The PDK used here is ASAP7 with modified .lib files: the timing, capacitance and power values were changed, while the .lef, .gds and wire RC files are unchanged. All results below are for the modified .lib, and differ from what the original PDK gives.

[src/rtl/of_match_arbiter.sv]
// Pairs exact and wildcard lookup results per packet and emits one action per packet.
// Define OF_MATCH_ARB_MISS_TO_CPU_EN to send misses to the CPU port instead of a null action.

`ifndef OF_ACTION_DATA_WIDTH
`define OF_ACTION_DATA_WIDTH 64
`endif
`ifndef OF_ACTION_CTRL_WIDTH
`define OF_ACTION_CTRL_WIDTH 16
`endif
`ifndef OF_DST_PORT_POS
`define OF_DST_PORT_POS 0
`endif
`ifndef OF_DST_PORT
`define OF_DST_PORT 16
`endif

module of_match_arb_fifo #(
    parameter int W          = 8,
    parameter int DEPTH_BITS = 2
) (
    input  logic         clk,
    input  logic         reset_n,
    input  logic         wr_en,
    input  logic [W-1:0] wr_data,
    input  logic         rd_en,
    output logic [W-1:0] rd_data,
    output logic         empty,
    output logic         nearly_full
);
    localparam int DEPTH = 1 << DEPTH_BITS;

    logic [W-1:0]          mem [DEPTH];
    logic [DEPTH_BITS-1:0] wr_ptr_q, wr_ptr_d, rd_ptr_q, rd_ptr_d;
    logic [DEPTH_BITS:0]   count_q, count_d;
    logic                  nearly_full_q, nearly_full_d;
    logic                  wr_ok, rd_ok;

    always_comb begin
        wr_ok    = wr_en && (count_q != (DEPTH_BITS+1)'(DEPTH));
        rd_ok    = rd_en && (count_q != '0);
        wr_ptr_d = wr_ptr_q;
        rd_ptr_d = rd_ptr_q;
        count_d  = count_q;
        if (wr_ok) wr_ptr_d = wr_ptr_q + DEPTH_BITS'(1);
        if (rd_ok) rd_ptr_d = rd_ptr_q + DEPTH_BITS'(1);
        if (wr_ok && !rd_ok) count_d = count_q + (DEPTH_BITS+1)'(1);
        else if (rd_ok && !wr_ok) count_d = count_q - (DEPTH_BITS+1)'(1);
        // Flag from next occupancy so the engine sees it the cycle after its write
        nearly_full_d = (count_d >= (DEPTH_BITS+1)'(DEPTH - 1));
    end

    always_ff @(posedge clk) begin
        if (wr_ok) mem[wr_ptr_q] <= wr_data;
    end

    always_ff @(posedge clk or negedge reset_n) begin
        if (!reset_n) begin
            wr_ptr_q      <= '0;
            rd_ptr_q      <= '0;
            count_q       <= '0;
            nearly_full_q <= 1'b0;
        end else begin
            wr_ptr_q      <= wr_ptr_d;
            rd_ptr_q      <= rd_ptr_d;
            count_q       <= count_d;
            nearly_full_q <= nearly_full_d;
        end
    end

    assign rd_data     = mem[rd_ptr_q];
    assign empty       = (count_q == '0);
    assign nearly_full = nearly_full_q;
endmodule

module of_match_arbiter #(
    parameter int                      DATA_W     = `OF_ACTION_DATA_WIDTH,
    parameter int                      CTRL_W     = `OF_ACTION_CTRL_WIDTH,
    parameter int                      DEPTH_BITS = 2,
    parameter logic [`OF_DST_PORT-1:0] MISS_PORT  = 16'h0002,
    parameter int                      TIMEOUT    = 1023
) (
    input  logic              clk,
    input  logic              reset_n,
    input  logic [DATA_W-1:0] exact_data,
    input  logic [CTRL_W-1:0] exact_ctrl,
    input  logic              exact_valid,
    input  logic              exact_hit,
    input  logic [DATA_W-1:0] wild_data,
    input  logic [CTRL_W-1:0] wild_ctrl,
    input  logic              wild_valid,
    input  logic              wild_hit,
    output logic              exact_nearly_full,
    output logic              wild_nearly_full,
    output logic [DATA_W-1:0] action_data_bus,
    output logic [CTRL_W-1:0] action_ctrl_bus,
    output logic              action_valid,
    output logic              action_hit,
    input  logic              action_fifo_nearly_full,
    output logic [31:0]       exact_hit_cnt,
    output logic [31:0]       wild_hit_cnt,
    output logic [31:0]       miss_cnt,
    output logic              sync_err
);
    localparam int W      = 1 + CTRL_W + DATA_W;
    localparam int WAIT_W = $clog2(TIMEOUT + 2);

    localparam logic [1:0] ST_IDLE  = 2'd0;
    localparam logic [1:0] ST_EMIT  = 2'd1;
    localparam logic [1:0] ST_FLUSH = 2'd2;

    logic [W-1:0]      e_rd_data, w_rd_data;
    logic              e_empty, w_empty, e_rd, w_rd;
    logic [1:0]        state_q, state_d;
    logic [WAIT_W-1:0] wait_q, wait_d;
    logic              pop_pair, pair_ok, one_pending;
    logic              sync_err_q, sync_err_d;
    logic              action_valid_q, action_valid_d, action_hit_q, action_hit_d;
    logic [DATA_W-1:0] action_data_q, action_data_d, sel_data, miss_data;
    logic [CTRL_W-1:0] action_ctrl_q, action_ctrl_d, sel_ctrl, miss_ctrl;
    logic [31:0]       exact_cnt_q, exact_cnt_d, wild_cnt_q, wild_cnt_d, miss_cnt_q, miss_cnt_d;
    logic              e_hit, w_hit;

    of_match_arb_fifo #(.W(W), .DEPTH_BITS(DEPTH_BITS)) u_exact_fifo (
        .clk(clk), .reset_n(reset_n),
        .wr_en(exact_valid), .wr_data({exact_hit, exact_ctrl, exact_data}),
        .rd_en(e_rd), .rd_data(e_rd_data), .empty(e_empty), .nearly_full(exact_nearly_full)
    );

    of_match_arb_fifo #(.W(W), .DEPTH_BITS(DEPTH_BITS)) u_wild_fifo (
        .clk(clk), .reset_n(reset_n),
        .wr_en(wild_valid), .wr_data({wild_hit, wild_ctrl, wild_data}),
        .rd_en(w_rd), .rd_data(w_rd_data), .empty(w_empty), .nearly_full(wild_nearly_full)
    );

    always_comb begin
        pair_ok     = !e_empty && !w_empty && !action_fifo_nearly_full;
        one_pending = (e_empty != w_empty);
        state_d     = state_q;
        wait_d      = wait_q;
        pop_pair    = 1'b0;
        e_rd        = 1'b0;
        w_rd        = 1'b0;
        sync_err_d  = 1'b0;
        case (state_q)
            ST_IDLE: begin
                if (pair_ok) begin
                    pop_pair = 1'b1;
                    state_d  = ST_EMIT;
                    wait_d   = '0;
                end else if (one_pending) begin
                    if (wait_q >= WAIT_W'(TIMEOUT)) begin
                        state_d    = ST_FLUSH;
                        sync_err_d = 1'b1;
                        wait_d     = '0;
                    end else begin
                        wait_d = wait_q + WAIT_W'(1);
                    end
                end else begin
                    wait_d = '0;
                end
            end
            ST_EMIT: begin
                wait_d = '0;
                if (pair_ok) pop_pair = 1'b1;
                else state_d = ST_IDLE;
            end
            ST_FLUSH: begin
                // Results that lost their partner are discarded, including late arrivals
                wait_d = '0;
                e_rd   = !e_empty;
                w_rd   = !w_empty;
                if (e_empty && w_empty) state_d = ST_IDLE;
            end
            default: state_d = ST_IDLE;
        endcase
        if (pop_pair) begin
            e_rd = 1'b1;
            w_rd = 1'b1;
        end
    end

    always_comb begin
        miss_data = '0;
        miss_ctrl = '0;
`ifdef OF_MATCH_ARB_MISS_TO_CPU_EN
        miss_ctrl = CTRL_W'(1);
        miss_data[`OF_DST_PORT_POS +: `OF_DST_PORT] = MISS_PORT;
`endif
        e_hit = e_rd_data[W-1];
        w_hit = w_rd_data[W-1];
        if (e_hit) begin
            sel_data = e_rd_data[DATA_W-1:0];
            sel_ctrl = e_rd_data[DATA_W +: CTRL_W];
        end else if (w_hit) begin
            sel_data = w_rd_data[DATA_W-1:0];
            sel_ctrl = w_rd_data[DATA_W +: CTRL_W];
        end else begin
            sel_data = miss_data;
            sel_ctrl = miss_ctrl;
        end
    end

    always_comb begin
        action_valid_d = pop_pair;
        action_data_d  = action_data_q;
        action_ctrl_d  = action_ctrl_q;
        action_hit_d   = action_hit_q;
        exact_cnt_d    = exact_cnt_q;
        wild_cnt_d     = wild_cnt_q;
        miss_cnt_d     = miss_cnt_q;
        if (pop_pair) begin
            action_data_d = sel_data;
            action_ctrl_d = sel_ctrl;
            action_hit_d  = e_hit || w_hit;
            if (e_hit) begin
                if (exact_cnt_q != '1) exact_cnt_d = exact_cnt_q + 32'd1;
            end else if (w_hit) begin
                if (wild_cnt_q != '1) wild_cnt_d = wild_cnt_q + 32'd1;
            end else begin
                if (miss_cnt_q != '1) miss_cnt_d = miss_cnt_q + 32'd1;
            end
        end
    end

    always_ff @(posedge clk or negedge reset_n) begin
        if (!reset_n) begin
            state_q        <= ST_IDLE;
            wait_q         <= '0;
            sync_err_q     <= 1'b0;
            action_valid_q <= 1'b0;
            action_hit_q   <= 1'b0;
            action_data_q  <= '0;
            action_ctrl_q  <= '0;
            exact_cnt_q    <= '0;
            wild_cnt_q     <= '0;
            miss_cnt_q     <= '0;
        end else begin
            state_q        <= state_d;
            wait_q         <= wait_d;
            sync_err_q     <= sync_err_d;
            action_valid_q <= action_valid_d;
            action_hit_q   <= action_hit_d;
            action_data_q  <= action_data_d;
            action_ctrl_q  <= action_ctrl_d;
            exact_cnt_q    <= exact_cnt_d;
            wild_cnt_q     <= wild_cnt_d;
            miss_cnt_q     <= miss_cnt_d;
        end
    end

    assign action_valid    = action_valid_q;
    assign action_hit      = action_hit_q;
    assign action_data_bus = action_data_q;
    assign action_ctrl_bus = action_ctrl_q;
    assign exact_hit_cnt   = exact_cnt_q;
    assign wild_hit_cnt    = wild_cnt_q;
    assign miss_cnt        = miss_cnt_q;
    assign sync_err        = sync_err_q;
endmodule

[config.mk]
export PLATFORM = asap7
export DESIGN_NAME = of_match_arbiter
export DESIGN_NICKNAME = d
export VERILOG_FILES = /design/src/rtl/of_match_arbiter.sv
export SDC_FILE = /design/constraint.sdc
export NUM_CORES = 1
export LEC_CHECK = 0
export ABC_CLOCK_PERIOD_IN_PS = 430
export BC_NLDM_LIB_FILES = /design/modified/asap7sc7p5t_AO_RVT_FF_nldm_211120.lib /design/modified/asap7sc7p5t_INVBUF_RVT_FF_nldm_220122.lib /design/modified/asap7sc7p5t_OA_RVT_FF_nldm_211120.lib /design/modified/asap7sc7p5t_SIMPLE_RVT_FF_nldm_211120.lib /design/modified/asap7sc7p5t_SEQ_RVT_FF_nldm_220123.lib
export BUFFER_PORTS_ARGS = -buffer_cell BUFx4_ASAP7_75t_R
export CAP_MARGIN = 20
export CORE_AREA = 1 1 31.8 32
export CORNER = BC
export CTS_CLUSTER_DIAMETER = 25
export DETAILED_ROUTE_END_ITERATION = 6
export DIE_AREA = 0 0 32.8 33
export PLACE_DENSITY = 0.89
export RECOVER_POWER = 100
export SLEW_MARGIN = 15
export SYNTH_ARGS = -nofsm -noshare
export SYNTH_HDL_FRONTEND = slang
export SYNTH_SLANG_ARGS = --single-unit
export TNS_END_PERCENT = 20
[constraint.sdc]
# times in ps, capacitances in fF
create_clock -name clk -period 430 [get_ports clk]
set_input_delay 43 -clock clk [delete_from_list [all_inputs] [get_ports clk]]
set_output_delay 43 -clock clk [all_outputs]
set_load 0.5 [all_outputs]
[asap7_excerpts/config.mk]
# From asap7/config.mk (excerpt)
# A value set with ?= is a default, which the design's own settings replace.
export DONT_USE_CELLS          = *x1p*_ASAP7* *xp*_ASAP7*
export DONT_USE_CELLS          += SDF* ICG*
export IO_PLACER_H             ?= M4
export IO_PLACER_V             ?= M5
export MIN_ROUTING_LAYER       ?= M2
export MIN_CLK_ROUTING_LAYER   ?= M4
export MAX_ROUTING_LAYER       ?= M7
[asap7_excerpts/tech.lef]
# From asap7/lef/asap7_tech_1x_201209.lef (excerpt)
LAYER M2
  TYPE ROUTING ;
  DIRECTION HORIZONTAL ;
  WIDTH 0.018 ;
  PITCH 0.045 0.036 ;
END M2
LAYER M3
  TYPE ROUTING ;
  DIRECTION VERTICAL ;
  PITCH 0.036 ;
  WIDTH 0.018 ;
END M3
LAYER M4
  TYPE ROUTING ;
  DIRECTION HORIZONTAL ;
  PITCH 0.048 ;
  WIDTH 0.024 ;
END M4
LAYER M5
  TYPE ROUTING ;
  DIRECTION VERTICAL ;
  PITCH 0.048 ;
  WIDTH 0.024 ;
END M5
LAYER M6
  TYPE ROUTING ;
  DIRECTION HORIZONTAL ;
  PITCH 0.064 ;
  WIDTH 0.032 ;
END M6
LAYER M7
  TYPE ROUTING ;
  DIRECTION VERTICAL ;
  PITCH 0.064 ;
  WIDTH 0.032 ;
  TYPE ROUTING ;
  DIRECTION VERTICAL ;
END M7
# From asap7/lef/asap7sc7p5t_28_R_1x_220121a.lef (excerpt)
SITE asap7sc7p5t
  CLASS CORE ;
  SIZE 0.054 BY 0.270 ;
END asap7sc7p5t
[asap7_excerpts/setRC.tcl]
# From asap7/setRC.tcl (excerpt)
# Resistance in kohm and capacitance in fF, per um of wire. Final timing uses extracted values instead.
set_layer_rc -layer M2 -resistance 4.62311E-02 -capacitance 1.84542E-01
set_layer_rc -layer M3 -resistance 3.63251E-02 -capacitance 1.53955E-01
set_layer_rc -layer M4 -resistance 2.03083E-02 -capacitance 1.89434E-01
set_layer_rc -layer M5 -resistance 1.93005E-02 -capacitance 1.71593E-01
set_layer_rc -layer M6 -resistance 1.18619E-02 -capacitance 1.76146E-01
set_layer_rc -layer M7 -resistance 1.25311E-02 -capacitance 1.47030E-01
set_wire_rc -signal -resistance 3.23151E-02 -capacitance 1.73323E-01
set_wire_rc -clock -resistance 5.13971E-02 -capacitance 1.44549E-01
[asap7_excerpts/modified/cells.lib]
/* modified .lib (not the original values) */
/* Excerpt of the modified library that the flow read. It holds, for a selection of cell families,
   the type with the most instances after synthesis of run 1. Some cells of the worst setup path
   after synthesis of run 1 are included. Some of that path's arcs have their delay table, with only
   the index points near the path's slews and loads. Of an arc's conditions, only those that set its
   delay on the path are kept. Further tables are examples, with their first few index points only.
   Units and nominal conditions, the same in each file, are given once. Everything else is left out.
   */
/* /design/modified/asap7sc7p5t_AO_RVT_FF_nldm_211120.lib (modified) */
library (asap7sc7p5t_AO_RVT_FF_nldm_211120) {
  delay_model : table_lookup;
  capacitive_load_unit (1,ff);
  leakage_power_unit : "1pW";
  time_unit : "1ps";
  voltage_unit : "1V";
  nom_voltage : 0.77;
  lu_table_template (delay_template_7x7_x1) {
    variable_1 : input_net_transition;
    variable_2 : total_output_net_capacitance;
  }
  power_lut_template (power_template_7x7_x1) {
    variable_1 : input_transition_time;
    variable_2 : total_output_net_capacitance;
  }
  cell (AO21x1_ASAP7_75t_R) {
    area : 0.08748;
    leakage_power () {
      value : 39.3672;
    }
    pin (Y) {
      direction : output;
      function : "(A1 * A2) + (B)";
      max_capacitance : 46.08;
      timing () {
        related_pin : "A2";
        timing_sense : positive_unate;
        timing_type : combinational;
        cell_rise (delay_template_7x7_x1) {
          index_1 ("10, 20");
          index_2 ("0.72, 1.44");
          values ( \
            "15.288, 17.8047", \
            "17.6971, 20.2754" \
          );
        }
      }
      internal_power () {
        related_pin : "B";
        when : "(!A1 * !A2)";
        rise_power (power_template_7x7_x1) {
          index_1 ("5, 10");
          index_2 ("0.72, 1.44, 2.88");
          values ( \
            "0.206775, 0.216502, 0.224938", \
            "0.196846, 0.204851, 0.213582" \
          );
        }
      }
    }
    pin (A1) {
      direction : input;
      capacitance : 0.601408;
    }
    pin (A2) {
      direction : input;
      capacitance : 0.615148;
    }
    pin (B) {
      direction : input;
      capacitance : 0.615429;
    }
  }
}
/* /design/modified/asap7sc7p5t_INVBUF_RVT_FF_nldm_220122.lib (modified) */
library (asap7sc7p5t_INVBUF_RVT_FF_nldm_211120) {
  lu_table_template (delay_template_7x7_x1) {
    variable_1 : input_net_transition;
    variable_2 : total_output_net_capacitance;
  }
  cell (BUFx2_ASAP7_75t_R) {
    area : 0.0729;
    leakage_power () {
      value : 49.5778;
    }
    pin (Y) {
      direction : output;
      function : "A";
      max_capacitance : 92.16;
    }
    pin (A) {
      direction : input;
      capacitance : 0.802088;
    }
  }
  cell (BUFx3_ASAP7_75t_R) {
    area : 0.08748;
    pin (Y) {
      direction : output;
      function : "A";
      max_capacitance : 92.16;
      timing () {
        related_pin : "A";
        timing_sense : positive_unate;
        timing_type : combinational;
        cell_rise (delay_template_7x7_x1) {
          index_1 ("5, 10, 20, 40");
          index_2 ("1.44, 2.88, 5.76, 11.52");
          values ( \
            "20.2984, 23.2237, 28.2949, 37.5956", \
            "22.9736, 25.8608, 30.9127, 40.2001", \
            "27.6946, 30.6163, 35.6902, 44.9024", \
            "33.9447, 36.9749, 42.1059, 51.4796" \
          );
        }
      }
    }
    pin (A) {
      direction : input;
      capacitance : 0.963983;
    }
  }
  cell (INVx1_ASAP7_75t_R) {
    area : 0.04374;
    leakage_power () {
      value : 16.3081;
    }
    pin (Y) {
      direction : output;
      function : "!A";
      max_capacitance : 46.08;
      timing () {
        related_pin : "A";
        timing_sense : negative_unate;
        timing_type : combinational;
        cell_rise (delay_template_7x7_x1) {
          index_1 ("5, 10");
          index_2 ("0.72, 1.44");
          values ( \
            "5.61139, 7.74504", \
            "7.20825, 9.56193" \
          );
        }
      }
    }
    pin (A) {
      direction : input;
      capacitance : 0.970877;
    }
  }
}
/* /design/modified/asap7sc7p5t_OA_RVT_FF_nldm_211120.lib (modified) */
library (asap7sc7p5t_OA_RVT_FF_nldm_211120) {
  lu_table_template (delay_template_7x7_x1) {
    variable_1 : input_net_transition;
    variable_2 : total_output_net_capacitance;
  }
  cell (OA211x2_ASAP7_75t_R) {
    area : 0.11664;
    leakage_power () {
      value : 72.5142;
    }
    pin (Y) {
      direction : output;
      function : "(A1 * B * C) + (A2 * B * C)";
      max_capacitance : 92.16;
    }
    pin (A1) {
      direction : input;
      capacitance : 0.665634;
    }
    pin (A2) {
      direction : input;
      capacitance : 0.701615;
    }
    pin (B) {
      direction : input;
      capacitance : 0.537531;
    }
    pin (C) {
      direction : input;
      capacitance : 0.550131;
    }
  }
  cell (OA21x2_ASAP7_75t_R) {
    area : 0.10206;
    pin (Y) {
      direction : output;
      function : "(A1 * B) + (A2 * B)";
      max_capacitance : 92.16;
      timing () {
        related_pin : "B";
        timing_sense : positive_unate;
        timing_type : combinational;
        when : "(A1 * !A2)";
        cell_rise (delay_template_7x7_x1) {
          index_1 ("10, 20, 40");
          index_2 ("1.44, 2.88");
          values ( \
            "17.9956, 20.6724", \
            "19.8782, 22.5512", \
            "22.7987, 25.5414" \
          );
        }
      }
    }
    pin (A1) {
      direction : input;
      capacitance : 0.760579;
    }
    pin (A2) {
      direction : input;
      capacitance : 0.797643;
    }
    pin (B) {
      direction : input;
      capacitance : 0.782675;
    }
  }
}
/* /design/modified/asap7sc7p5t_SIMPLE_RVT_FF_nldm_211120.lib (modified) */
library (asap7sc7p5t_SIMPLE_RVT_FF_nldm_250407) {
  lu_table_template (delay_template_7x7) {
    variable_1 : input_net_transition;
    variable_2 : total_output_net_capacitance;
  }
  power_lut_template (power_template_7x7) {
    variable_1 : input_transition_time;
    variable_2 : total_output_net_capacitance;
  }
  cell (AND2x4_ASAP7_75t_R) {
    area : 0.1458;
    pin (Y) {
      direction : output;
      function : "(A * B)";
      max_capacitance : 184.32;
      timing () {
        related_pin : "B";
        timing_sense : positive_unate;
        timing_type : combinational;
        cell_rise (delay_template_7x7) {
          index_1 ("20, 40");
          index_2 ("2.88, 5.76, 11.52");
          values ( \
            "33.4563, 38.0939, 46.0752", \
            "39.6559, 44.3582, 52.4802" \
          );
        }
      }
    }
    pin (A) {
      direction : input;
      capacitance : 1.17342;
    }
    pin (B) {
      direction : input;
      capacitance : 1.13079;
    }
  }
  cell (AND3x1_ASAP7_75t_R) {
    area : 0.08748;
    cell_leakage_power : 30.3067;
    leakage_power () {
      value : 30.3067;
    }
    pin (Y) {
      direction : output;
      function : "(A * B * C)";
      max_capacitance : 46.08;
    }
    pin (A) {
      direction : input;
      capacitance : 0.679455;
    }
    pin (B) {
      direction : input;
      capacitance : 0.636945;
    }
    pin (C) {
      direction : input;
      capacitance : 0.671234;
    }
  }
  cell (NAND2x1_ASAP7_75t_R) {
    area : 0.08748;
    cell_leakage_power : 40.1625;
    leakage_power () {
      value : 40.1625;
    }
    pin (Y) {
      direction : output;
      function : "(!A) + (!B)";
      max_capacitance : 46.08;
      timing () {
        related_pin : "A";
        timing_sense : negative_unate;
        timing_type : combinational;
        cell_rise (delay_template_7x7) {
          index_1 ("5, 10, 20");
          index_2 ("0.72, 1.44");
          values ( \
            "12.3304, 15.5139", \
            "14.9364, 18.139", \
            "19.5479, 23.3585" \
          );
        }
      }
    }
    pin (A) {
      direction : input;
      capacitance : 1.3703;
    }
    pin (B) {
      direction : input;
      capacitance : 1.3723;
    }
  }
  cell (NOR2x1_ASAP7_75t_R) {
    area : 0.08748;
    cell_leakage_power : 35.7809;
    leakage_power () {
      value : 35.7809;
    }
    pin (Y) {
      direction : output;
      function : "(!A * !B)";
      max_capacitance : 46.08;
      timing () {
        related_pin : "A";
        timing_sense : negative_unate;
        timing_type : combinational;
        cell_rise (delay_template_7x7) {
          index_1 ("10, 20, 40, 80");
          index_2 ("0.72, 1.44");
          values ( \
            "12.713, 15.8093", \
            "15.2069, 18.8986", \
            "18.5585, 23.1008", \
            "22.4582, 28.5338" \
          );
        }
      }
      internal_power () {
        related_pin : "B";
        rise_power (power_template_7x7) {
          index_1 ("5, 10, 20");
          index_2 ("0.72, 1.44");
          values ( \
            "0.821716, 0.840705", \
            "0.800602, 0.816351", \
            "0.796871, 0.804862" \
          );
        }
      }
    }
    pin (A) {
      direction : input;
      capacitance : 1.06765;
    }
    pin (B) {
      direction : input;
      capacitance : 1.08211;
    }
  }
  cell (OR4x1_ASAP7_75t_R) {
    area : 0.10206;
    cell_leakage_power : 40.9741;
    leakage_power () {
      value : 40.9741;
    }
    pin (Y) {
      direction : output;
      function : "(A) + (B) + (C) + (D)";
      max_capacitance : 46.08;
      timing () {
        related_pin : "A";
        timing_sense : positive_unate;
        timing_type : combinational;
        cell_rise (delay_template_7x7) {
          index_1 ("5, 10");
          index_2 ("0.72, 1.44");
          values ( \
            "10.5726, 12.7555", \
            "12.0832, 14.2688" \
          );
        }
      }
    }
    pin (A) {
      direction : input;
      capacitance : 0.84087;
    }
    pin (B) {
      direction : input;
      capacitance : 0.785466;
    }
    pin (C) {
      direction : input;
      capacitance : 0.783788;
    }
    pin (D) {
      direction : input;
      capacitance : 0.806967;
    }
  }
  cell (TIEHIx1_ASAP7_75t_R) {
    area : 0.04374;
    cell_leakage_power : 0.363235;
    leakage_power () {
      value : 0.363235;
    }
    pin (H) {
      direction : output;
      function : "1";
    }
  }
  cell (XNOR2x2_ASAP7_75t_R) {
    area : 0.16038;
    cell_leakage_power : 109.599;
    leakage_power () {
      value : 109.599;
    }
    pin (Y) {
      direction : output;
      function : "(A * B) + (!A * !B)";
      max_capacitance : 92.16;
      timing () {
        related_pin : "A";
        timing_sense : non_unate;
        timing_type : combinational;
        cell_rise (delay_template_7x7) {
          index_1 ("5, 10");
          index_2 ("1.44, 2.88, 5.76");
          values ( \
            "27.7853, 30.8236, 36.2785", \
            "29.3335, 32.3791, 37.8285" \
          );
        }
      }
    }
    pin (A) {
      direction : input;
      capacitance : 1.34198;
    }
    pin (B) {
      direction : input;
      capacitance : 1.25778;
    }
  }
}
/* /design/modified/asap7sc7p5t_SEQ_RVT_FF_nldm_220123.lib (modified) */
library (asap7sc7p5t_SEQ_RVT_FF_nldm_220123) {
  lu_table_template (delay_template_7x7) {
    variable_1 : input_net_transition;
    variable_2 : total_output_net_capacitance;
  }
  power_lut_template (passive_power_template_7x1) {
    variable_1 : input_transition_time;
  }
  cell (DFFASRHQNx1_ASAP7_75t_R) {
    area : 0.37908;
    pin (QN) {
      direction : output;
      function : "IQN";
      max_capacitance : 46.08;
      timing () {
        related_pin : "CLK";
        timing_sense : non_unate;
        timing_type : rising_edge;
        cell_fall (delay_template_7x7) {
          index_1 ("5, 10, 20");
          index_2 ("1.44, 2.88");
          values ( \
            "52.9773, 61.2511", \
            "54.991, 63.2658", \
            "58.6538, 66.9398" \
          );
        }
      }
    }
    pin (CLK) {
      direction : input;
      capacitance : 0.719507;
    }
    pin (D) {
      direction : input;
      capacitance : 0.891503;
    }
    pin (RESETN) {
      direction : input;
      capacitance : 1.14816;
    }
    pin (SETN) {
      direction : input;
      capacitance : 1.66518;
    }
    ff (IQN,IQNN) {
      clear : "!SETN";
      clocked_on : "CLK";
      next_state : "!D";
      preset : "!RESETN";
    }
  }
  cell (DFFHQNx1_ASAP7_75t_R) {
    area : 0.2916;
    leakage_power () {
      value : 70.8281;
    }
    pin (QN) {
      direction : output;
      function : "IQN";
      max_capacitance : 46.08;
    }
    pin (CLK) {
      direction : input;
      capacitance : 0.746474;
      internal_power () {
        when : "(!D * !QN)";
        fall_power (passive_power_template_7x1) {
          index_1 ("5, 10");
          values ( \
            "1.07301, 1.06435" \
          );
        }
      }
    }
    pin (D) {
      direction : input;
      capacitance : 0.88853;
    }
    ff (IQN,IQNN) {
      clocked_on : "CLK";
      next_state : "!D";
    }
  }
}
# results with the modified .lib
Word-level counts from Yosys, hierarchy flattened
Memory sizes are Yosys's and may differ from the RTL's.
Cells that the tools add are included.
- $add $sub $neg: 12
- order comparisons: 3
- equality and inequality tests: 12
- mux-type cells: 32
- bitwise gates (word level): 2
- reduce and logical (&&, ||, !) cells: 31
- operators by type and width (operator ; count):
    $mux W64 ; 2
    $add A32 B1 Y32 const B ; 3
    $ne A32 B32 Y1 const B ; 3
    $mux W11 ; 3
    $mux W16 ; 2
    $pmux W11 S2 ; 1
    $mux W1 ; 14
    $mux W3 ; 4
    $ne A3 B3 Y1 const B ; 4
    $reduce_and A4 Y1 ; 3
    $add A11 B1 Y11 const B ; 1
    $ge A11 B10 Y1 const B ; 1
    $logic_and A1 B1 Y1 ; 11
    $mux W2 ; 5
    $add A2 B1 Y2 const B ; 4
    $logic_not A1 Y1 ; 7
    $add A3 B1 Y3 const B ; 2
    $ge A3 B2 Y1 const B ; 2
    $logic_not A3 Y1 ; 2
    $pmux W2 S3 ; 1
    $reduce_bool A3 Y1 ; 2
    $sub A3 B1 Y3 const B ; 2
    $ne A2 B2 Y1 const B ; 2
    $reduce_or A2 Y1 ; 2
    other kinds (8) ; 9
- register bits: 208
- bits in writable memories: 648
- input port bits: 167
- output and inout port bits: 181
- logic and storage cells: 112
- memories kept: 2
- memory list (memory ; words ; width ; read ports ; clocked after Yosys merged registers in ; wr ports ; RTL line ; source):
    u_exact_fifo.mem ; 4 ; 81 ; 1 ; 0 ; 1 ; 32 ; logic [W-1:0] mem [DEPTH];
    u_wild_fifo.mem ; 4 ; 81 ; 1 ; 0 ; 1 ; 32 ;

Depth between registers and ports, before layout
Gate-level depths: netlist of run 1.
- depth after elaboration: 12
- mapped depth: 10
- gate-level depth less buffers: 7

Modules after synthesis
A second synthesis of run 1 with hierarchy kept.
- cell total of the unflattened synthesis: 4392
- area total of the unflattened synthesis: 581.552 µm²
- by module, submodules not included (module ; times used ; cells an instance ; area each (µm²) ; seq. area each (µm²)):
    of_match_arb_fifo at u_wild_fifo ; 1 ; 1726 ; 218.715 ; 97.511
    of_match_arb_fifo at u_exact_fifo ; 1 ; 1725 ; 218.685 ; 97.511
    of_match_arbiter ; 1 ; 941 ; 144.152 ; 72.404

Worst setup path before layout of run 1
No wires, ideal clock.
- path type: reg2reg
- start: register u_wild_fifo.rd_ptr_q[0]
- end: register action_data_q[19], in the netlist action_data_bus[19]
- library setup time: 19.4 ps
- arrival time: 340.3 ps
- data required time: 410.6 ps
- setup slack: 70.2 ps
- cell stages (with the launch flop): 11
- path buffers: 4
- clock period less this slack: 359.8 ps
- cell sequence: DFFASRHQNx1 > BUFx3 > NOR2x1 > AO21x1 > AO21x1 > BUFx3 > AND2x4 > BUFx6f > BUFx3 > AO221x1 > OA21x2
- cells in the longest elaborated chain, start to end: 3
- ends and longest elaborated chain (item ; RTL line ; source):
    start: declaration ; 33 ; logic [DEPTH_BITS-1:0] wr_ptr_q, wr_ptr_d, rd_ptr_q, rd_ptr_d;
    start signal: assignment ; 64 ; rd_ptr_q <= rd_ptr_d;
    $mem_v2 Z4 W81 ; -- ;
    $mux W64 ; 194 ; end else if (w_hit) begin
    $mux W64 ; 191 ; if (e_hit) begin
    end signal: assignment ; 243 ; action_data_q <= action_data_d;
    end: declaration ; 118 ; logic [DATA_W-1:0] action_data_q, action_data_d, sel_data, miss_data;
Every way passes these cells.
A chain may end at the register's enable or synchronous reset.

Final worst setup path of run 1
- start: register u_exact_fifo.count_q[2]
- end: memory u_exact_fifo.mem[0][11] (netlist bit)
- cells in the longest elaborated chain, start to end: 4
- ends and longest elaborated chain (item ; RTL line ; source):
    start: declaration ; 34 ; logic [DEPTH_BITS:0] count_q, count_d;
    start signal: assignment ; 65 ; count_q <= count_d;
    $ne A3 B3 Y1 ; 39 ; wr_ok = wr_en && (count_q != (DEPTH_BITS+1)'(DEPTH));
    $logic_and A1 B1 Y1 ; 39 ;
    $mux W1 ; 53 ; if (wr_ok) mem[wr_ptr_q] <= wr_data;
    $mux W1 (not written as such) ; 53 ;
    end: declaration ; 32 ;
Every way passes these cells.

Cells and area after synthesis of run 1, for the excerpt's cell types
- cells by type (cell ; count ; area of all instances (µm²)):
    AO21x1 ; 981 ; 85.818
    NOR2x1 ; 827 ; 72.346
    DFFHQNx1 ; 648 ; 188.957
    INVx1 ; 522 ; 22.832
    BUFx2 ; 260 ; 18.954
    DFFASRHQNx1 ; 207 ; 78.470
    NAND2x1 ; 181 ; 15.834
    OA211x2 ; 167 ; 19.479
    OA21x2 ; 92 ; 9.390
    XNOR2x2 ; 55 ; 8.821
    OR4x1 ; 54 ; 5.511
    BUFx3 ; 26 ; 2.274
    AND3x1 ; 19 ; 1.662
    AND2x4 ; 7 ; 1.021
    TIEHIx1 ; 1 ; 0.044
    other types (22) ; 264 ; 32.980
    total ; 4311 ; 564.392

Cell delays on the worst setup path before layout of run 1
No wires, ideal clock.
- path type: reg2reg
- clock arrival at the launching flip-flop: 0.0 ps
- arcs (cell ; arc ; edges ; input slew (ps) ; fanout ; output load (fF) ; arc delay (ps) ; arrival at the output (ps)):
    DFFASRHQNx1 ; CLK->QN ; rise->fall ; 0.0 ; 2 ; 2.29 ; 55.9 ; 55.9
    BUFx3 ; A->Y ; fall->fall ; 31.0 ; 10 ; 7.94 ; 45.0 ; 100.8
    NOR2x1 ; A->Y ; fall->rise ; 29.5 ; 1 ; 0.61 ; 16.2 ; 117.0
    AO21x1 ; B->Y ; rise->rise ; 19.4 ; 2 ; 1.67 ; 18.4 ; 135.4
    AO21x1 ; A2->Y ; rise->rise ; 15.1 ; 1 ; 0.96 ; 17.4 ; 152.8
    BUFx3 ; A->Y ; rise->rise ; 10.7 ; 7 ; 7.78 ; 34.5 ; 187.3
    AND2x4 ; B->Y ; rise->rise ; 32.6 ; 7 ; 6.67 ; 43.3 ; 230.6
    BUFx6f ; A->Y ; rise->rise ; 27.1 ; 10 ; 5.48 ; 31.6 ; 262.2
    BUFx3 ; A->Y ; rise->rise ; 16.5 ; 10 ; 5.01 ; 32.7 ; 294.9
    AO221x1 ; A1->Y ; rise->rise ; 23.4 ; 1 ; 0.78 ; 28.2 ; 323.1
    OA21x2 ; B->Y ; rise->rise ; 11.4 ; 1 ; 0.89 ; 17.2 ; 340.3
- arrival time: 340.3 ps
- data required time: 410.6 ps
- setup slack: 70.2 ps

# results with the modified .lib
==> key figures, run 1 <==
Status
  – Status: finished with violations
  – Violated checks: max-slew violations

CTS
  – Maximum clock path buffer count: 3
  – Worst-path clk slew: 36 ps
  – CTS tree: done
  – Root buf cell: BUFx8
  – Skew-Pair Late Insertion Delay: 155 ps
  – Cts bufs inserted: 39
  – Htree depth: 2
  – CTS Sinks: 855

STA
  – Final Hold Viols: 0
  – Fin crit share: 0.9949
  – Slew Limit Headroom: -0.4140
  – Slew @ Worst Pin: 452.5 ps
  – RSZ-0062 raised after global routing: true
  – FMAX: 2337 MHz
  – # setup viols final: 0
  – WHS: 8.407 ps
  – Clock Skew: around 19 ps
  – Min Tclk post-route: 427.8 ps
  – Fin. max-slew vios: 51

Setup path
  – Crit path from: u_exact_fifo.count_q[2]$_DFF_PN0_
  – Crit. End Element: flip-flop
  – Crit path to: u_exact_fifo.mem[0][11]$_DFFE_PP_
  – CP startpoint kind: flip-flop
  – Worst EP arrival: between 500 and 600 ps
  – Critical-path cell list: BUFx3, OA21x2, AND3x4, BUFx6f, NOR2x1, AO21x1, BUFx2
  – Worst R2R End: u_exact_fifo.mem[0][11]$_DFFE_PP_
  – R2R Setup Slk: 2 ps
  – CP peak stage delay: between 80 and 90 ps
  – Req. time, crit path: 563 ps
  – R2R Path Start: u_exact_fifo.count_q[2]$_DFF_PN0_
  – Cells on worst reg2reg path: 7
  – Crit path kind: reg2reg
  – Crit path max-delay cell type: AND3x4
  – CP Max Fanout: 33

Die
  – Initial core utilization: 0.5968
  – Placeable Area: 945.7 um^2
  – Std cell rows: 114
  – # IOs: 348
  – Die Wd: 32.80 um
  – Die H: approximately 33 um
  – Die area: 0.001082 mm^2

Worst hold path
  – Worst min path class: in2reg

Global route
  – Total grt overflow: 0
  – Vias in the first global route: 40302
  – Pin count of the biggest net entering global routing: 82
  – GR Util All Layers: 0.1497
  – First-pass GRT wire length: 21210 um

Detailed routing
  – Wire per inst: 2.380 um
  – M2 WL: approximately 4200 um
  – Via Count: between 40000 and 50000
  – Starting DRT DRC Count: 1221
  – M4 WL post-DR: 2182 um
  – Residual DRC: 0
  – Post-route ant nets: 0
  – M3 WL post-DR: between 7000 and 8000 um
  – Via density: between 7 and 8
  – Routed Wire Length: 13920 um
  – DRT Pass-1 Iters: 6

Synthesis
  – Cells after Synth: 4311
  – Syn Area/Cell: approximately 0.13 um^2
  – Main synth FF type: DFFHQNx1
  – Asr flop ratio synth: 0.2421
  – Cell Area, Synth: 564.4 um^2
  – #FFs+latches synth: around 860
  – Ys Warns: 1
  – Post-synthesis cell type count: 37
  – Register area share after synthesis: 0.4738

Place
  – Gpl congestion: 0.5712
  – Count of input and output buffers: 347
  – Post-DP HPWL: around 8000 um

Final layout
  – Fraction of layout cells with a size suffix above 1: 0.3097
  – Area Growth Syn to Fin: 21.19%
  – # nets final: 5702
  – Utilization after layout: 0.7232
  – Ant. Diodes: 0

Power
  – Overall Power: 22.21 mW
  – Leakage power: 212.0 nW
  – Power Density: 32480 mW/mm^2
  – Worst vdd ir: 10930 uV

Job
  – Max Cap Viol: 0
==> metrics by stage <==
step                setup TNS (ps)  setup slack [ps]  instance area [um^2]  std cells
detailed placement               0             19.25                 609.1       4966
floorplan                        0             70.24                 573.4       4517
global placement                 0             33.23                 609.1       4966
global route                -9.492            -3.521                 684.0       5850
finish                           0             2.183                 684.0       5850
CTS                              0             10.13                 682.8       5836
==> routing by layer <==
| metal | GRT usage | vias to the layer above |
|---|---|---|
| M4 | 0.03207 | 461 |
| M3 | 0.3259 | 3933 |
| M5 | 0.03040 | 2 |
| M1 | - | 16261 |
| M6 | 0 | 0 |
| M7 | 0 | - |
| M2 | 0.3390 | 23088 |
==> critical path, delay by kind of cell, from the launching register on <==
kind | cells | cell delay (ps)
buf+inv | 3 | 133
simple gates | 2 | 115
flops | 1 | 78
compound gates | 2 | 45
==> cell usage after synthesis, types with 19 or more instances <==
library cell / number / area share
AO21x1: 981 / 0.15
NOR2x1: 827 / 0.13
DFFHQNx1: 648 / 0.33
INVx1: 522 / 0.040
BUFx2: 260 / 0.034
DFFASRHQNx1: 207 / 0.14
NAND2x1: 181 / 0.028
OA211x2: 167 / 0.035
OA21x2: 92 / 0.017
AO221x1: 79 / 0.020
XNOR2x2: 55 / 0.016
OR3x1: 54 / 0.0084
OR4x1: 54 / 0.0098
BUFx3: 26 / 0.0040
OAI21x1: 22 / 0.0045
XNOR2x1: 22 / 0.0068
AND3x1: 19 / 0.0029
OR2x2: 19 / 0.0029
==> registers in the layout (all words and copies together), names as in the netlist, 3 cells and up <==
| signal | count |
|---|---|
| wait_q | 10 |
| wild_hit_cnt | 32 |
| u_exact_fifo.mem | 324 |
| u_wild_fifo.count_q | 3 |
| exact_hit_cnt | 32 |
| action_ctrl_bus | 16 |
| u_exact_fifo.count_q | 3 |
| u_wild_fifo.mem | 324 |
| action_data_bus | 64 |
| miss_cnt | 32 |
==> placed cells by master, fill, tap and decap left out, types with 6 or more instances in the layout <==
| cell type | instances |
|---|---|
| DFFHQNx1 | 648 |
| OR3x1 | 54 |
| OA21x2 | 92 |
| AND2x4 | 9 |
| BUFx2 | 811 |
| AO221x1 | 79 |
| BUFx3 | 55 |
| XNOR2x1 | 22 |
| AND3x4 | 7 |
| OAI21x1 | 22 |
| AOI21x1 | 10 |
| BUFx4f | 6 |
| NOR2x1 | 826 |
| BUFx4 | 347 |
| TIEHIx1 | 207 |
| OR5x1 | 8 |
| XNOR2x2 | 55 |
| BUFx6f | 64 |
| XOR2x2 | 6 |
| INVx2 | 7 |
| OA211x2 | 167 |
| OR2x2 | 19 |
| AND2x2 | 13 |
| BUFx16f | 35 |
| AO21x1 | 981 |
| DFFASRHQNx1 | 207 |
| INVx1 | 520 |
| NAND2x1 | 181 |
| OR4x1 | 54 |
| AND3x1 | 13 |
==> layout make-up <==
| cell class | count | area, um^2 |
|---|---|---|
| clock inverter | 18 | 1.983 |
| multi-input combinational | 2638 | 252.5 |
| inverter | 522 | 22.88 |
| tap | 286 | 8.340 |
| timing repair buffer | 1272 | 108.4 |
| fill | 3606 | 261.8 |
| clock buffer | 52 | 13.33 |
| tie | 207 | 9.054 |
| sequential | 855 | 267.4 |
==> power breakdown <==
part / internal (mW) / switching [mW] / leakage, nW
clock network: 0.982 / 1.40 / 8.05
logic: 6.25 / 4.23 / 145
registers: 8.09 / 1.26 / 58.9
total: 15.3 / 6.90 / 212
==> cells by family after synthesis <==
kind of cell / count (synthesis) / synth area share
AO/OA/AOI/OAI: 1355 / 0.2314
other: 1 / 0.00007750
XOR/XNOR: 83 / 0.02415
AND/OR/NAND/NOR: 1198 / 0.1898
buffers and inverters: 819 / 0.08081
flip-flops: 855 / 0.4738
==> what timing repair did <==
item | 4_1_cts | 5_1_grt
hold buffers | 800 | 1
endpoints found under the hold margin | 874 | 2
endpoints found under the setup margin | 0 | 50
setup buffers | 0 | 11
==> worst min path at each step <==
stage / start / to / slack [ps] / depth (start not counted)
detailed placement: wait_q[9]$_DFFE_PN0P_ / wait_q[9]$_DFFE_PN0P_ / 53 / 1
CTS: exact_hit / u_exact_fifo.mem[0][80]$_DFFE_PP_ / 0.7 / 5
global placement: wait_q[9]$_DFFE_PN0P_ / wait_q[9]$_DFFE_PN0P_ / 52 / 1
finish: exact_data[41] / u_exact_fifo.mem[2][41]$_DFFE_PP_ / 8 / 5
global route: exact_data[41] / u_exact_fifo.mem[2][41]$_DFFE_PP_ / 2 / 5
floorplan: reset_n / action_ctrl_bus[0]$_DFFE_PN0P_ / 21 / 0
(Power assumes the default switching activity.)
==> inputs of run 2 (changes only) <==
--- a/config.mk
+++ b/config.mk
@@ -10,9 +10,9 @@
 export BUFFER_PORTS_ARGS = -buffer_cell BUFx4_ASAP7_75t_R
 export CAP_MARGIN = 20
-export CORE_AREA = 1 1 31.8 32
+export CORE_AREA = 1 1 32.3 32.5
 export CORNER = BC
 export CTS_CLUSTER_DIAMETER = 25
 export DETAILED_ROUTE_END_ITERATION = 6
-export DIE_AREA = 0 0 32.8 33
+export DIE_AREA = 0 0 33.3 33.5
 export PLACE_DENSITY = 0.89
 export RECOVER_POWER = 100
@@ -20,4 +20,6 @@
 export SYNTH_ARGS = -nofsm -noshare
 export SYNTH_HDL_FRONTEND = slang
+export SYNTH_HIERARCHICAL = 1
+export SYNTH_MINIMUM_KEEP_SIZE = 0
 export SYNTH_SLANG_ARGS = --single-unit
 export TNS_END_PERCENT = 20
==> constraint.sdc (replaced) <==
# times in ps, capacitances in fF
create_clock -name clk -period 430 [get_ports clk]
set_input_delay 64.5 -clock clk [delete_from_list [all_inputs] [get_ports clk]]
set_output_delay 64.5 -clock clk [all_outputs]
set_load 0.5 [all_outputs]
# results with the modified .lib
==> key figures, run 2 <==
Status
  – Status: finished with violations (unchanged)
  – Violated checks: max-slew violations, negative setup slack (was max-slew violations)

STA
  – FMAX: 2271 MHz (was 2337 MHz)
  – Clock Skew: 17.49 ps (was 18.91 ps)
  – Fin crit share: 1.024 (was 0.9949)
  – Final Hold Viols: 0 (unchanged)
  – PnR worst setup slack: -10.39 ps (was 2.183 ps)
  – Slew Limit Headroom: -0.4617 (was -0.4140)
  – Min Tclk post-route: 440.4 ps (was 427.8 ps)
  – # setup viols final: 10 (was 0)
  – Fin. max-slew vios: 58 (was 51)
  – Slew @ Worst Pin: 467.7 ps (was 452.5 ps)

Synthesis
  – Synth area leaders: DFFHQNx1, AO21x1, DFFASRHQNx1, NOR2x1, INVx1 (unchanged)
  – Main synth FF type: DFFHQNx1 (unchanged)
  – #FFs+latches synth: 855 (unchanged)
  – Syn Area/Cell: 0.1324 um^2 (was 0.1309 um^2)
  – Post-synthesis cell type count: 45 (was 37)
  – Biggest area consumer among synthesized cells: DFFHQNx1 (unchanged)
  – Synth cell count leaders: AO21x1, DFFHQNx1, NOR2x1 (was AO21x1, NOR2x1, DFFHQNx1)
  – Register area share after synthesis: 0.4598 (was 0.4738)
  – Most frequent cell after synthesis: AO21x1 (unchanged)
  – Asr flop ratio synth: 0.2421 (unchanged)
  – Cell Area, Synth: 581.6 um^2 (was 564.4 um^2)
  – Top-area cell type share of the netlist area: 0.3249 (was 0.3348)
  – Cells after Synth: 4392 (was 4311)
  – Ys Warns: 34 (was 1)

Place
  – Count of input and output buffers: 347 (unchanged)
  – Gpl congestion: 0.5846 (was 0.5712)
  – Post-Place Cell Area: 617.4 um^2 (was 609.1 um^2)
  – Post-DP HPWL: 8754 um (was 8070 um)
  – Dpl cells: 5025 (was 4966)

Detailed routing
  – Via Count: 43532 (was 43745)
  – Post-route ant nets: 0 (unchanged)
  – DRT Pass-1 Iters: 6 (unchanged)
  – Starting DRT DRC Count: 1223 (was 1221)
  – Routed Wire Length: 13760 um (was 13920 um)
  – Via density: 7.558 (was 7.478)
  – Residual DRC: 0 (unchanged)
  – Wire per inst: 2.388 um (was 2.380 um)

Setup path
  – CP peak stage delay: 83 ps (was 80 ps)
  – CP Buf/Inv Count: 2 (was 3)
  – CP Max Fanout: 69 (was 33)
  – CP startpoint kind: flip-flop (unchanged)
  – Crit. End Element: flip-flop (unchanged)
  – Critical-path cell list: BUFx6f, BUFx12f, NAND2x1, OA211x2, AO21x1, AO221x1, OA21x2 (was BUFx3, OA21x2, AND3x4, BUFx6f, NOR2x1, AO21x1, BUFx2)
  – Crit path kind: reg2reg (unchanged)
  – Worst EP arrival: 573 ps (was 561 ps)
  – Cells on worst reg2reg path: 7 (unchanged)
  – Req. time, crit path: 563 ps (about the same)
  – Stages on the worst setup path: 7 (unchanged)
  – Crit path max-delay cell type: DFFASRHQNx1 (was AND3x4)
  – Crit path max-delay family: buffers and inverters (unchanged)

CTS
  – Cts bufs inserted: 40 (was 39)
  – CTS Sinks: 855 (unchanged)
  – Worst-path clk slew: 34 ps (was 36 ps)
  – CTS tree: done (unchanged)
  – Htree depth: 2 (unchanged)
  – Root buf cell: BUFx8 (unchanged)
  – Maximum clock path buffer count: 3 (unchanged)
  – Skew-Pair Late Insertion Delay: 158 ps (was 155 ps)

Power
  – Switching share of total power: 0.3122 (was 0.3105)
  – Seq pwr share: 0.412 (was 0.421)
  – Power Density: 32680 mW/mm^2 (was 32480 mW/mm^2)
  – Int Pwr: 15.30 mW (was 15.32 mW)
  – Overall Power: 22.25 mW (was 22.21 mW)
  – Leakage power: 206.2 nW (was 212.0 nW)
  – P_sw: 6.946 mW (was 6.897 mW)
  – Clock share of power: 0.113 (was 0.107)
  – Combinational Power Share: 0.475 (was 0.472)
  – Worst vdd ir: 12430 uV (was 10930 uV)

Global route
  – GR Util All Layers: 0.1436 (was 0.1497)
  – Vias in the first global route: 39655 (was 40302)
  – Pin count of the biggest net entering global routing: 82 (unchanged)
  – Total grt overflow: 0 (unchanged)
  – First-pass GRT wire length: 20850 um (was 21210 um)

Job
  – Max Cap Viol: 0 (unchanged)

Die
  – # IOs: 348 (unchanged)
  – Initial core utilization: 0.5939 (was 0.5968)
  – Die Wd: 33.30 um (was 32.80 um)
  – Placeable Area: 979.3 um^2 (was 945.7 um^2)
  – Die H: 33.50 um (was 33 um)
  – Die area: 0.001116 mm^2 (was 0.001082 mm^2)
  – Std cell rows: 116 (was 114)

Final layout
  – Most frequent cells in the layout: AO21x1, BUFx2, DFFHQNx1 (was AO21x1, NOR2x1, BUFx2)
  – # nets final: 5604 (was 5702)
  – Area Growth Syn to Fin: 17.09% (was 21.19%)
  – Most common cell after layout, fill and taps aside: AO21x1 (unchanged)
  – Ant. Diodes: 0 (unchanged)
  – Utilization after layout: 0.6954 (was 0.7232)
  – Final Non-Filler Cells: 5760 (was 5850)
  – Fraction of layout cells with a size suffix above 1: 0.3090 (was 0.3097)
  – Final instance area: 680.9 um^2 (was 684.0 um^2)

Worst hold path
  – Worst min path class: in2reg (unchanged)
  – Hold Path Depth: 5 (unchanged)
## run 2: tightest hold or removal path: cells and delay by family
family          cells  cell delay (ps)
buf+inv             4              103
compound gates      1               20
## run 2: power by group through the flow
stage | clock [mW] | sequential (mW) | combinational (mW)
final | 2.52 | 9.16 | 10.6
after global routing | 2.60 | 9.23 | 10.9
after CTS | 2.52 | 9.14 | 10.4
after detailed placement | 0 | 9.32 | 9.89
after global placement | 0 | 9.29 | 9.79
after floorplan | 0 | 9.23 | 8.77
## run 2: kinds of logic after synthesis
kind of cell              share of synthesized area
and+or+nand+nor                              0.1665
AOI/OAI and AO/OA                            0.2611
xor gates and xnor gates                    0.02016
DFF                                          0.4598
other                                     0.0002256
buffers and inverters                       0.09216
## run 2: layout make-up
type                       instances  area (um^2)
fill                            4388        298.3
sequential                       855        267.4
multi-input combinational       2682        260.6
timing repair buffer            1115        95.09
inverter                         536        23.53
clock buffer                      58        15.08
tie                              207        9.054
tap                              291        8.486
clock inverter                    16        1.662
## run 2: per-stage QoR
step	setup WS, ps	TNS (ps)	hold WS, ps
after global placement	1.591	0	55.53
after CTS	-5.571	-41.51	0.5055
final	-10.39	-53.89	11.38
after global routing	-0.4161	-0.4161	4.578
after detailed placement	-1.105	-1.105	56.49
after floorplan	-32.51	-134.5	42.36
## run 2: timing repair
item | CTS | global route
hold buffers | 659 | 0
hold endpoints to repair | 717 | 0
setup endpoints to repair | 16 | 49
gates cloned | 1 | 0
setup buffers | 1 | 0
pin swaps | 1 | 1
## run 2: layer usage
| layer | track usage | routed length [um] |
|---|---|---|
| M2 | 0.3377 | 4584 |
| M3 | 0.3042 | 6828 |
| M4 | 0.03289 | 1970 |
| M5 | 0.02454 | 374 |
| M6 | 0 | 0 |
| M7 | 0 | 0 |
## run 2: worst paths after layout
path / startpoint / end / slack, ps
worst max-delay path: u_exact_fifo/rd_ptr_q[0]$_DFFE_PN0P_ / action_data_bus[23]$_DFFE_PN0P_ / -10
worst min-delay path: exact_ctrl[7] / u_exact_fifo/mem[2][71]$_DFFE_PP_ / 11
worst max register to register: u_exact_fifo/rd_ptr_q[0]$_DFFE_PN0P_ / action_data_bus[23]$_DFFE_PN0P_ / -10
worst min register to register: miss_cnt[30]$_DFFE_PN0P_ / miss_cnt[31]$_DFFE_PN0P_ / 51
max in group asynchronous: reset_n / action_data_bus[17]$_DFFE_PN0P_ / 191
min in group asynchronous: reset_n / action_data_bus[21]$_DFFE_PN0P_ / 64
==> inputs of run 3 (changes only) <==
- ABC_AREA: not set -> 1
- CORE_AREA: 1 1 32.3 32.5 -> 2 2 33.5 33.7
- DIE_AREA: 0 0 33.3 33.5 -> 0 0 35.5 35.7
# results with the modified .lib
==> key figures, run 3 <==
Synthesis
  – Asr flop ratio synth: 0.2421 (unchanged)
  – Cell Area, Synth: 589.3 um^2 (was 581.6 um^2)
  – Post-synthesis cell type count: 38 (was 45)
  – Biggest area consumer among synthesized cells: DFFHQNx1 (unchanged)
  – Ys Warns: 34 (unchanged)
  – Register area share after synthesis: 0.4538 (was 0.4598)
  – Syn Area/Cell: 0.1364 um^2 (was 0.1324 um^2)
  – #FFs+latches synth: 855 (unchanged)
  – Cells after Synth: 4320 (was 4392)
  – Most frequent cell after synthesis: AO21x1 (unchanged)
  – Top-area cell type share of the netlist area: 0.3206 (was 0.3249)
  – Synth area leaders: DFFHQNx1, DFFASRHQNx1, OA21x2, AO21x1, NAND2x1 (was DFFHQNx1, AO21x1, DFFASRHQNx1, NOR2x1, INVx1)
  – Main synth FF type: DFFHQNx1 (unchanged)
  – Synth cell count leaders: AO21x1, OA21x2, DFFHQNx1 (was AO21x1, DFFHQNx1, NOR2x1)

Die
  – Placeable Area: 984.3 um^2 (was 979.3 um^2)
  – Std cell rows: 116 (unchanged)
  – Die H: 35.70 um (was 33.50 um)
  – Initial core utilization: 0.5987 (was 0.5939)
  – # IOs: 348 (unchanged)
  – Die area: 0.001267 mm^2 (was 0.001116 mm^2)
  – Die Wd: 35.50 um (was 33.30 um)

Place
  – Dpl cells: 4965 (was 5025)
  – Post-DP HPWL: 9182 um (was 8754 um)
  – Pre-CTS setup slack: 14.78 ps (was -1.105 ps)
  – Gpl congestion: 0.5969 (was 0.5846)
  – Count of input and output buffers: 347 (unchanged)

Final layout
  – Register area: 267.4 um^2 (unchanged)
  – Area Growth Syn to Fin: 17.57% (was 17.09%)
  – Final Non-Filler Cells: 5716 (was 5760)
  – Fill cells: 4349 (was 4388)
  – Most frequent cells in the layout: BUFx2, AO21x1, OA21x2 (was AO21x1, BUFx2, DFFHQNx1)
  – Most common cell after layout, fill and taps aside: BUFx2 (was AO21x1)
  – Utilization after layout: 0.7039 (was 0.6954)
  – Ant. Diodes: 0 (unchanged)
  – Fraction of layout cells with a size suffix above 1: 0.3771 (was 0.3090)
  – Multi-input gate area: 279.5 um^2 (was 260.6 um^2)
  – # nets final: 5562 (was 5604)

Status
  – Violated checks: max-slew violations, negative setup slack (unchanged)
  – Status: finished with violations (unchanged)

Detailed routing
  – Via Count: 44232 (was 43532)
  – Via density: 7.738 (was 7.558)
  – Residual DRC: 0 (unchanged)
  – Routed Wire Length: 14580 um (was 13760 um)
  – Starting DRT DRC Count: 1382 (was 1223)
  – Wire per inst: 2.550 um (was 2.388 um)
  – Post-route ant nets: 0 (unchanged)
  – DRT Pass-1 Iters: 7 (was 6)

STA
  – Min Tclk post-route: 442.1 ps (was 440.4 ps)
  – Slew @ Worst Pin: 340.8 ps (was 467.7 ps)
  – Fin crit share: 1.028 (was 1.024)
  – Setup TNS: -90.96 ps (was -53.89 ps)
  – Fin. max-slew vios: 46 (was 58)
  – Slew Limit Headroom: -0.06502 (was -0.4617)
  – WHS: 8.588 ps (was 11.38 ps)
  – # setup viols final: 20 (was 10)
  – PnR worst setup slack: -12.10 ps (was -10.39 ps)
  – RSZ-0062 raised after global routing: true
  – Clock Skew: 18.56 ps (was 17.49 ps)
  – FMAX: 2262 MHz (was 2271 MHz)
  – Final Hold Viols: 0 (unchanged)

Global route
  – Vias in the first global route: 39697 (was 39655)
  – Total grt overflow: 0 (unchanged)
  – Pin count of the biggest net entering global routing: 136 (was 82)
  – GR Util All Layers: 0.1295 (was 0.1436)
  – First-pass GRT wire length: 21680 um (was 20850 um)

CTS
  – Htree depth: 2 (unchanged)
  – Root buf cell: BUFx8 (unchanged)
  – CTS tree: done (unchanged)
  – Maximum clock path buffer count: 3 (unchanged)
  – Skew-Pair Late Insertion Delay: 159 ps (was 158 ps)
  – CTS Sinks: 855 (unchanged)
  – Cts bufs inserted: 39 (was 40)
  – Worst-path clk slew: 33 ps (was 34 ps)

Setup path
  – Crit path kind: reg2reg (unchanged)
  – Crit. End Element: flip-flop (unchanged)
  – CP Max Fanout: 93 (was 69)
  – Worst EP arrival: 573 ps (about the same)
  – CP startpoint kind: flip-flop (unchanged)
  – Req. time, crit path: 561 ps (was 563 ps)

Power
  – Power Density: 32240 mW/mm^2 (was 32680 mW/mm^2)
  – Leakage power: 217.1 nW (was 206.2 nW)
  – Worst vdd ir: 15250 uV (was 12430 uV)

Worst hold path
  – Worst min path class: in2reg (unchanged)

Job
  – Max Cap Viol: 0 (unchanged)
## run 3: path summary, 6_finish.rpt
path                                                      from                              end  slack (ps)  cells after the start
hold / removal                         action_fifo_nearly_full           action_valid$_DFF_PN0_           9                      5
min in group asynchronous                              reset_n  action_data_bus[22]$_DFFE_PN0P_          37                      4
setup / recovery           u_wild_fifo/rd_ptr_q[1]$_DFFE_PN0P_  action_data_bus[16]$_DFFE_PN0P_         -12                      7
max in group asynchronous                              reset_n         miss_cnt[14]$_DFFE_PN0P_         190                      5
setup reg to reg           u_wild_fifo/rd_ptr_q[1]$_DFFE_PN0P_  action_data_bus[16]$_DFFE_PN0P_         -12                      7
hold reg to reg                       miss_cnt[31]$_DFFE_PN0P_         miss_cnt[31]$_DFFE_PN0P_          55                      1
## run 3: repair_timing
item | 4_1_cts | 5_1_grt
hold buffers | 665 | 0
hold endpoints to repair | 819 | 0
setup buffers | 0 | 6
setup endpoints to repair | 0 | 54
## run 3: critical path: stages, from the launching register on
cell and delay [ps]:
DFFASRHQNx1 82, INVx3 23, BUFx10 62, BUFx16f 80, AO21x1 23, AO21x1 22
NAND2x1 28, AO221x1 34
## run 3: routing by layer
| metal | global-route usage | vias to the layer above | wire length, um |
|---|---|---|---|
| M3 | 0.2643 | 3716 | 7067 |
| M7 | 0 | - | 0 |
| M5 | 0.02246 | 11 | 449 |
| M1 | - | 16424 | - |
| M2 | 0.3058 | 23670 | 4847 |
| M4 | 0.03872 | 411 | 2202 |
| M6 | 0 | 0 | 8 |
## run 3: cell type report
cell class                 instances  share of cell area
clock inverter                    16            0.002504
clock buffer                      55             0.02062
tap                              291             0.01225
tie                              207             0.01307
sequential                       855              0.3860
multi-input combinational       2834              0.4034
inverter                         330             0.02117
timing repair buffer            1128              0.1410
## run 3: power breakdown
group / leakage [nW] / internal (mW) / switching [mW]
combinational: 152 / 6.22 / 4.63
sequential: 56.3 / 7.89 / 1.15
clock: 8.51 / 1.05 / 1.40
## run 3: kinds of logic (layout without fill, tap and decap cells)
logic type | Yosys count | count (layout) | share of synthesized area
AOI/OAI and AO/OA | 1703 | 1703 | 0.2926
xor gates and xnor gates | 71 | 71 | 0.01932
buffers and inverters | 628 | 1529 | 0.07192
DFF | 855 | 855 | 0.4538
other | 3 | 207 | 0.0002227
and+or+nand+nor | 1060 | 1060 | 0.1622
## run 3: metrics by stage
step                power [mW]  instance area [um^2]
floorplan                17.86                 599.0
global placement         19.08                 626.3
detailed placement       19.18                 626.3
CTS                      21.96                 690.9
global route             22.77                 692.9
finish                   22.34                 692.9
